### src/rtl/pipe_skid_pkg.sv
// Shared definitions for valid/ready pipeline-stage blocks.
package pipe_skid_pkg;

  // Occupancy states of a two-entry (main + skid) pipeline stage.
  typedef enum logic [1:0] {
    ST_EMPTY = 2'd0,
    ST_BUSY  = 2'd1,
    ST_FULL  = 2'd2
  } pipe_state_e;

  localparam int unsigned PIPE_MAX_ENTRIES = 2;

  // Acceptance rule: a skid stage takes data until both slots are used,
  // a single-entry stage only when it is completely empty.
  function automatic logic pipe_can_accept(input pipe_state_e st, input logic skid);
    if (skid) begin
      return st != ST_FULL;
    end
    return st == ST_EMPTY;
  endfunction

endpackage

### src/rtl/pipe_skid_ctrl.sv
// Occupancy FSM of the skid register: produces handshake outputs and the
// load enables for the main and skid data registers.
module pipe_skid_ctrl
  import pipe_skid_pkg::*;
#(
  parameter int SKID = 1
) (
  input  logic clk,
  input  logic rst,
  input  logic flush,
  input  logic in_valid,
  input  logic out_ready,
  output logic in_ready,
  output logic out_valid,
  output logic main_load,
  output logic main_sel_skid,
  output logic skid_load
);

  pipe_state_e state_q, state_d;
  logic        in_fire, out_fire;

  // Handshake outputs depend on the registered state only (plus reset),
  // so in_ready never has a combinational path from out_ready.
  always_comb begin
    in_ready  = !rst && pipe_can_accept(state_q, SKID != 0);
    out_valid = (state_q != ST_EMPTY);
    in_fire   = in_valid && in_ready;
    out_fire  = out_valid && out_ready;
  end

  // Next-state and data-register load decisions; flush overrides everything
  // and leaves the data registers untouched.
  always_comb begin
    state_d       = state_q;
    main_load     = 1'b0;
    main_sel_skid = 1'b0;
    skid_load     = 1'b0;
    if (flush) begin
      state_d = ST_EMPTY;
    end else begin
      case (state_q)
        ST_EMPTY: begin
          if (in_fire) begin
            state_d   = ST_BUSY;
            main_load = 1'b1;
          end
        end
        ST_BUSY: begin
          if (in_fire && out_fire) begin
            main_load = 1'b1;
          end else if (in_fire && (SKID != 0)) begin
            state_d   = ST_FULL;
            skid_load = 1'b1;
          end else if (out_fire) begin
            state_d = ST_EMPTY;
          end
        end
        ST_FULL: begin
          if (out_fire) begin
            state_d       = ST_BUSY;
            main_load     = 1'b1;
            main_sel_skid = 1'b1;
          end
        end
        default: state_d = ST_EMPTY;
      endcase
    end
  end

  // State register; reset empties the stage immediately.
  always_ff @(posedge clk or posedge rst) begin
    if (rst) begin
      state_q <= ST_EMPTY;
    end else begin
      state_q <= state_d;
    end
  end

endmodule

### src/rtl/pipe_skid_reg.sv
// Valid/ready pipeline register with optional skid slot. out_data comes
// straight from the main register; the skid slot catches the word that
// arrives while the main one is stalled.
module pipe_skid_reg
  import pipe_skid_pkg::*;
#(
  parameter int               WIDTH       = 32,
  parameter logic [WIDTH-1:0] RESET_VALUE = '0,
  parameter int               SKID        = 1
) (
  input  logic             clk,
  input  logic             rst,
  input  logic             flush,
  input  logic             in_valid,
  output logic             in_ready,
  input  logic [WIDTH-1:0] in_data,
  output logic             out_valid,
  input  logic             out_ready,
  output logic [WIDTH-1:0] out_data
);

  logic [WIDTH-1:0] main_q, main_d;
  logic [WIDTH-1:0] skid_q, skid_d;
  logic             main_load, main_sel_skid, skid_load;

  pipe_skid_ctrl #(
    .SKID (SKID)
  ) u_ctrl (
    .clk           (clk),
    .rst           (rst),
    .flush         (flush),
    .in_valid      (in_valid),
    .out_ready     (out_ready),
    .in_ready      (in_ready),
    .out_valid     (out_valid),
    .main_load     (main_load),
    .main_sel_skid (main_sel_skid),
    .skid_load     (skid_load)
  );

  // Main slot refills from the skid slot when draining FULL, otherwise from input.
  always_comb begin
    main_d = main_q;
    skid_d = skid_q;
    if (main_load) begin
      main_d = main_sel_skid ? skid_q : in_data;
    end
    if (skid_load) begin
      skid_d = in_data;
    end
  end

  // Data registers; they keep their last contents when nothing is loaded.
  always_ff @(posedge clk or posedge rst) begin
    if (rst) begin
      main_q <= RESET_VALUE;
      skid_q <= RESET_VALUE;
    end else begin
      main_q <= main_d;
      skid_q <= skid_d;
    end
  end

  assign out_data = main_q;

endmodule

### config.mk
export PLATFORM = ihp-sg13g2
export DESIGN_NAME = pipe_skid_reg
export DESIGN_NICKNAME = d
export VERILOG_FILES = /design/src/rtl/pipe_skid_pkg.sv /design/src/rtl/pipe_skid_ctrl.sv /design/src/rtl/pipe_skid_reg.sv
export SDC_FILE = /design/constraint.sdc
export NUM_CORES = 1
export LEC_CHECK = 0
export BUFFER_PORTS_ARGS = -buffer_cell sg13g2_buf_1
export CAP_MARGIN = 20
export CELL_PAD_IN_SITES_DETAIL_PLACEMENT = 0
export CELL_PAD_IN_SITES_GLOBAL_PLACEMENT = 1
export CORE_MARGIN = 17
export CORE_UTILIZATION = 46
export CTS_CLUSTER_SIZE = 5
export DETAILED_ROUTE_END_ITERATION = 6
export PLACE_DENSITY = 0.89
export SLEW_MARGIN = 20
export SYNTH_ARGS = -nofsm -noshare
export SYNTH_HDL_FRONTEND = slang
export SYNTH_SLANG_ARGS = --single-unit
### constraint.sdc
create_clock -name clk -period 2.2 [get_ports clk]
set_input_delay 0.33 -clock clk [delete_from_list [all_inputs] [get_ports clk]]
set_output_delay 0.33 -clock clk [all_outputs]
set_load 0.005 [all_outputs]
# == After elaboration in Yosys (flattened, before gate mapping) ==
# Index checks and enable logic that the tools add are counted.
# totals
reg_bits,66
latchBits,0
ramBits,0
romBits,0
input_bits,37
n_memories,0
# classes
addsub,0
mul,0
n_div,0
n_lt_le_gt_ge,0
n_eq_ne,7
shifts,0
muxes,18
bitwise,0
n_reduce_logical,8
# op_table
op,n
32-bit two-way mux,1
2-bit two-way mux,6
1-bit two-way mux,9
"3-bit by 2-bit inequality test with 1-bit output, second input constant",2
2-bit case mux with 3 select lines,1
1-bit logical AND,4
"4-bit by 2-bit inequality test with 1-bit output, second input constant",1
4-bit AND reduction,1
"3-bit inequality test, second input constant",1
1-bit case mux with 3 select lines,1
"2-bit by 1-bit equality test with 1-bit output, second input constant",1
"2-bit equality test, second input constant",1
2-bit zero test,1
"2-bit inequality test, second input constant",1
2-bit nonzero test,1
1-bit zero test,1

# == Depth between registers and ports, before layout ==
# Gate-level depths: netlist of run 1.
# logic_depth
depth_word,7
ltp_mapped,6
mapped_depth_nobuf,4

# == By module ==
# Synthesis of run 1 repeated with hierarchy kept, for this count alone.
# unflattened
cells_unflattened,198
hier_area_um2,5472.2
# modules_own_cells
module,n_inst,cells_each,area_per_inst_um2,seq_area_each_um2
pipe_skid_reg,1,173,5172.9,3135.3
pipe_skid_ctrl,1,25,299.3,98.0

# == Worst setup path before layout of run 1 ==
# Ideal clock, no wire load.
# synth_timing
path_kind,input to register
start,in in_valid
end,reg main_q[0] (netlist: out_data[0])
t_arrival_ns,1.015
required_ns,2.078
slack_ns,1.064
path_stages,5
n_path_buf,1
cell_sequence,nor2b_2 a22oi_1 a21oi_2 buf_8 mux2_1
# synth_between
elab_chain_cells,5
word_cells_on_any_way,6
cone_classes,mux (4); reduce/logical (2)
# synth_lines
item,line_no,source
from (decl),pipe_skid_reg.sv:14,"input logic in_valid,"
1-bit logical AND (*),pipe_skid_ctrl.sv:28,in_fire = in_valid && in_ready;
1-bit logical AND,pipe_skid_ctrl.sv:50,if (in_fire && out_fire) begin
1-bit two-way mux,pipe_skid_ctrl.sv:50,
1-bit case mux with 3 select lines (*),pipe_skid_ctrl.sv:42,case (state_q)
1-bit two-way mux (*),pipe_skid_ctrl.sv:39,if (flush) begin
to (signal assigned),pipe_skid_reg.sv:59,main_q <= main_d;
to (decl),pipe_skid_reg.sv:22,"logic [WIDTH-1:0] main_q, main_d;"
# Every way passes the cells marked *; elsewhere a longest branch is shown, timed or not.
# A chain may end at the register's enable or synchronous reset.

# == Final worst setup path of run 1 ==
# layout_timing
start,reg u_ctrl.state_q[1]
end,reg main_q[24] (netlist: out_data[24])
# layout_between
elab_chain_cells,7
word_cells_on_any_way,17
cone_classes,eq/ne (3); mux (8); reduce/logical (6)
# layout_lines
item,line_no,source
from (decl),pipe_skid_ctrl.sv:20,"pipe_state_e state_q, state_d;"
from (signal assigned),pipe_skid_ctrl.sv:76,state_q <= state_d;
2-bit inequality test,pipe_skid_pkg.sv:17,return st != ST_FULL;
1-bit logical AND,pipe_skid_ctrl.sv:26,"in_ready = !rst && pipe_can_accept(state_q, SKID != 0);"
1-bit logical AND,pipe_skid_ctrl.sv:28,
1-bit logical AND,pipe_skid_ctrl.sv:50,
1-bit two-way mux,pipe_skid_ctrl.sv:50,
1-bit case mux with 3 select lines,pipe_skid_ctrl.sv:42,
1-bit two-way mux,pipe_skid_ctrl.sv:39,
# Several ways; a longest one is shown, not always the timed one.

==> flow_summary.json, run 1 <==
{
  "syn2layout_area_growth_pct": 17.10,
  "via_per_inst": 5.714,
  "fin_skew_ps": 2.564,
  "clk_pin_slew_ps": 30,
  "h-tree-depth": 4,
  "worstPathRequired_ps": 2420,
  "synth-seq-cells": 66,
  "vias": 1760,
  "grt-ovfl-total": 0,
  "yosys_warnings": 1,
  "worst-setup-path-type": "register to register",
  "cp.arrival_ps": 1700,
  "detail-route-antenna-nets": 0,
  "port_buffers": 70,
  "initial_core_util": 0.4733,
  "failed_checks": "fanout limit",
  "dr.pass1.iters": 4,
  "n_antenna_cell": 0,
  "hpwl_um": 6802,
  "synth_area_um2": 5411,
  "synthCells": 192,
  "ys_seq_area_frac": 0.5976,
  "crit_fanout": 8,
  "setup_viol": 0,
  "rows": 28,
  "gp_congestion": 0.4878,
  "cts_setup_buffers": 0,
  "end_kind": "register",
  "fmax_ghz": 0.6747,
  "slew_headroom": 0.8350,
  "numCtsBuffers": 17,
  "design_area_um2": 6336,
  "antenna_found_initial": 0,
  "p_per_area_nw_per_um2": 509.2,
  "synth_nets": 229,
  "grt_usage": 0.06258,
  "hold_slack_ps": 188.6,
  "post-route-util": 0.5543,
  "ir_worst_vdd_v": 0.004903,
  "dp_slack_ps": 633.8,
  "drive_gt1_frac": 0.07143,
  "rsz0062_at_grt": "no",
  "drc": 0,
  "dpl-instance-area_um2": 5868,
  "fp.dieW_um": 142.5,
  "wl_um": 8769,
  "io_pins": 71,
  "die_y_um": 142.5,
  "root_buffer": "buf_4",
  "tns_ps": 0,
  "fin_ws_ps": 717.9,
  "avgSynthCellArea_um2": 28.18,
  "cts_tree": "done",
  "post_cts_resized": 0,
  "hold_path_class": "input port to register",
  "grt_pass1_vias": 1958,
  "tightest_slew_ps": 413.8,
  "die_area_um2": 20290,
  "n_tap_cell": 0,
  "max_cap_violations": 0,
  "status": "finished, violations left",
  "drv_fanout": 1,
  "core_um2": 11430,
  "drv_slew": 0,
  "clock-sinks": 66,
  "cp-start-kind": "register",
  "grt_pass1_wl_um": 13430,
  "grt_max_degree": 17,
  "cellLeakagePower_nw": 362.3,
  "clk_path_buf_depth": 2,
  "postCtsHoldBufs": 0,
  "min_period_ps": 1482,
  "layout_worst_path_cycle_share": 0.6737,
  "drt_iter0_drc": 66,
  "hold_violations": 0,
  "synth_cell_types": 14,
  "wl_per_cell_um": 28.47,
  "final_nets": 333,
  "clock_latency_ps": 330
}
routing by layer:
layer / vias to the layer above / global-route usage / wire length, um
Metal1: 962 / - / -
Metal4: 0 / 0 / 134
Metal3: 12 / 0.09697 / 3856
Metal2: 786 / 0.1605 / 4778
Metal5: - / 0 / 0
Yosys cell counts:
library cell / n / area share
buf_4: 2 / 0.0054
mux2_1: 97 / 0.33
nor2_1: 3 / 0.0040
inv_1: 2 / 0.0020
a21oi_1: 2 / 0.0034
buf_8: 9 / 0.039
dfrbpq_1: 66 / 0.60
nor2b_2: 3 / 0.0070
a22oi_1: 1 / 0.0020
nor2b_1: 2 / 0.0034
nand2b_1: 1 / 0.0017
nand3b_1: 2 / 0.0047
nand3_1: 1 / 0.0017
a21oi_2: 1 / 0.0027
worst max-delay path: stages (launching register included):
cell	delay (ps)
dfrbpq_1	220
nor2b_2	170
nand3b_1	380
buf_1	300
mux2_1	180
mux2_1	120
kinds of logic (layout without fill, tap and decap cells):
logic type | after synthesis | count (layout) | share of synthesized area
buf+inv | 13 | 129 | 0.04661
flops | 66 | 66 | 0.5976
compound gates | 4 | 4 | 0.008041
mux | 97 | 97 | 0.3253
simple gates | 12 | 12 | 0.02247
flip-flops by register name, indices dropped and copies added, names as in the netlist:
signal and count:
out_data 32, skid_q 32, u_ctrl.state_q 2
cells in the final DEF, fill, tap and decap left out, drive strengths merged:
master	n
nand3b	2
dfrbpq	66
a22oi	1
nor2	3
buf	113
nand3	1
nand2b	1
inv	16
nor2b	5
mux2	97
a21oi	3
path summary, 6_finish.rpt:
path                              startpoint  slack, ps                end  cells past startpoint
max                        u_ctrl.state_q[1]        720       out_data[24]                      5
min                                    flush        190  u_ctrl.state_q[0]                      2
max reg2reg                u_ctrl.state_q[1]        720       out_data[24]                      5
min reg2reg                      out_data[7]        310        out_data[7]                      1
max in group asynchronous                rst       1350       out_data[13]                      4
min in group asynchronous                rst        340       out_data[29]                      2
through the flow:
step / std cells / total power [mW]
floorplan: 192 / 2.201
finish: 308 / 3.226
global placement: 277 / 2.330
global route: 308 / 3.350
CTS: 308 / 3.252
detailed placement: 277 / 2.341
power by group:
group	switching [mW]	internal, mW
clock network	0.344	0.566
logic	0.109	0.192
registers	0.0784	1.94
final cells by class:
cell class / count / area, um2
clock inverters: 14 / 76.20
flip-flops and latches: 66 / 3233
clock buffers: 17 / 391.9
fillers: 592 / 5095
repair buffers: 96 / 698.5
multi-input cells: 113 / 1925
inverters: 2 / 10.89
No activity file was read; power rests on OpenSTA's default activity.
==> run 2, diff against run 1 <==
==> constraint.sdc (replaced) <==
create_clock -name clk -period 1.39 [get_ports clk]
set_input_delay 0.2085 -clock clk [delete_from_list [all_inputs] [get_ports clk]]
set_output_delay 0.2085 -clock clk [all_outputs]
set_load 0.005 [all_outputs]
==> run 2 against run 1 <==
  * The flow still finishes with violations (fanout limit)
  * Wire length decreased by 1.4%
  * Setup slack got worse by 570 ps
  * Die area unchanged
  * Cell count increased by 1.6%
  * Global-route usage about the same
  * Via count increased by 3.4%
  * Maximum frequency increased by 19%
  * Combinational power increased by 62%
  * Sequential share of layout area decreased by 0.68 points
  * Critical path depth increased by 1
  * First-iteration DRC count decreased by 12%
  * Flip-flop and latch count unchanged
  * Largest power group unchanged
  * Highest routed layer is now Metal5
==> flow_summary.json, run 2 (synthesized netlist as in run 1, its figures left out) <==
{
  "status": "finished, violations left",
  "failed_checks": "fanout limit",
  "crit_fanout": 8,
  "gp_congestion": 0.5033,
  "die_area_um2": 20290,
  "dp_slack_ps": 137.0,
  "die_y_um": 142.5,
  "metal3WireLength_um": 3948,
  "worst-setup-path-type": "register to register",
  "grt_usage": 0.06278,
  "syn2layout_area_growth_pct": 18.68,
  "reg2reg_depth": 6,
  "clk_pin_slew_ps": 30,
  "vias": 1820,
  "end_kind": "register",
  "fmax_ghz": 0.8033,
  "clock_latency_ps": 330,
  "clock-sinks": 66,
  "postCtsHoldBufs": 0,
  "hold_violations": 0,
  "cp-start-kind": "register",
  "final_nets": 338,
  "grt_max_degree": 17,
  "layout_worst_path_cycle_share": 0.8956,
  "worstHoldPathCells": 2,
  "hpwl_um": 6816,
  "cts_setup_buffers": 0,
  "ir_worst_vdd_v": 0.005399,
  "drc": 0,
  "wl_um": 8645,
  "wl_per_cell_um": 27.62,
  "wirelength_metal2_um": 4631,
  "fp.dieW_um": 142.5,
  "rows": 28,
  "core_um2": 11430,
  "hold_path_class": "input port to register",
  "final_cell_mix": "mux2_1, buf_1, dfrbpq_1, buf_8, inv_1",
  "cp.arrival_ps": 1450,
  "dr.pass1.iters": 4,
  "max_cap_violations": 0,
  "drv_slew": 0,
  "cts_tree": "done",
  "layout_commonest_cell": "mux2_1",
  "hold_slack_ps": 59.23,
  "drt_iter0_drc": 58,
  "antenna_found_initial": 0,
  "post_cts_resized": 0,
  "min_period_ps": 1245,
  "drive_gt1_frac": 0.1054,
  "port_buffers": 70,
  "n_tap_cell": 0,
  "tightest_slew_ps": 255.3,
  "io_pins": 71,
  "tns_ps": 0,
  "dr_wl_metal4_um": 40,
  "grt-ovfl-total": 0,
  "n_antenna_cell": 0,
  "grt_pass1_vias": 2080,
  "r2r_slack_ps": 150,
  "p_per_area_nw_per_um2": 795.6,
  "via_per_inst": 5.815,
  "clk_path_buf_depth": 2,
  "post-route-util": 0.5617,
  "numCtsBuffers": 17,
  "drv_fanout": 1,
  "grt_pass1_wl_um": 13720,
  "worstPathRequired_ps": 1600,
  "initial_core_util": 0.4733,
  "n_fill_cell": 598,
  "fin_ws_ps": 145.1,
  "slew_headroom": 0.8982,
  "fin_skew_ps": 5.235,
  "detail-route-antenna-nets": 0,
  "root_buffer": "buf_4",
  "rsz0062_at_grt": "no",
  "h-tree-depth": 4,
  "setup_viol": 0,
  "cellLeakagePower_nw": 356.5
}
[run 2: cell types whose count changed in the layout (fill, tap and decap cells not counted), sizes merged]
cell and delta:
buf +5
[run 2: through the flow]
step / area (um2) / power (mW) / std cells
floorplan: 5412 / 3.479 / 192
global placement: 5953 / 3.700 / 282
detailed placement: 5953 / 3.718 / 282
CTS: 6421 / 5.165 / 313
global route: 6421 / 5.323 / 313
finish: 6421 / 5.108 / 313
[run 2: layout make-up]
class,count,area (um2),share of cell area
flip-flops and latches,66,3233,0.5035
multi-input cells,113,1925,0.2998
clock buffers,17,391.9,0.06103
repair buffers,101,782.0,0.1218
inverters,2,12.70,0.001978
clock inverters,14,76.20,0.01187
[run 2: worst paths after layout]
kind	to	startpoint
max	out_data[15]	u_ctrl.state_q[1]
min	u_ctrl.state_q[0]	flush
min reg2reg	out_data[5]	out_data[5]
min in group asynchronous	skid_q[22]	rst
max reg2reg	out_data[15]	u_ctrl.state_q[1]
max in group asynchronous	out_data[11]	rst
[run 2: critical path, stage by stage (launching register included)]
cell,delay (ps)
dfrbpq_1,230
nor2b_2,170
nand3b_1,140
buf_1,110
buf_1,200
mux2_1,180
mux2_1,110
[run 2: report_power, final]
part | switching (mW) | internal (mW)
Combinational | 0.175 | 0.312
Clock | 0.533 | 0.896
Sequential | 0.127 | 3.07
Total | 0.835 | 4.27
[run 2: per-layer routing]
| layer | part of all wire | up-vias | track usage |
|---|---|---|---|
| Metal5 | 0.0028 | - | 0 |
| Metal4 | 0.0046 | 3 | 0 |
| Metal3 | 0.46 | 15 | 0.1053 |
| Metal2 | 0.54 | 829 | 0.1507 |
| Metal1 | - | 973 | - |
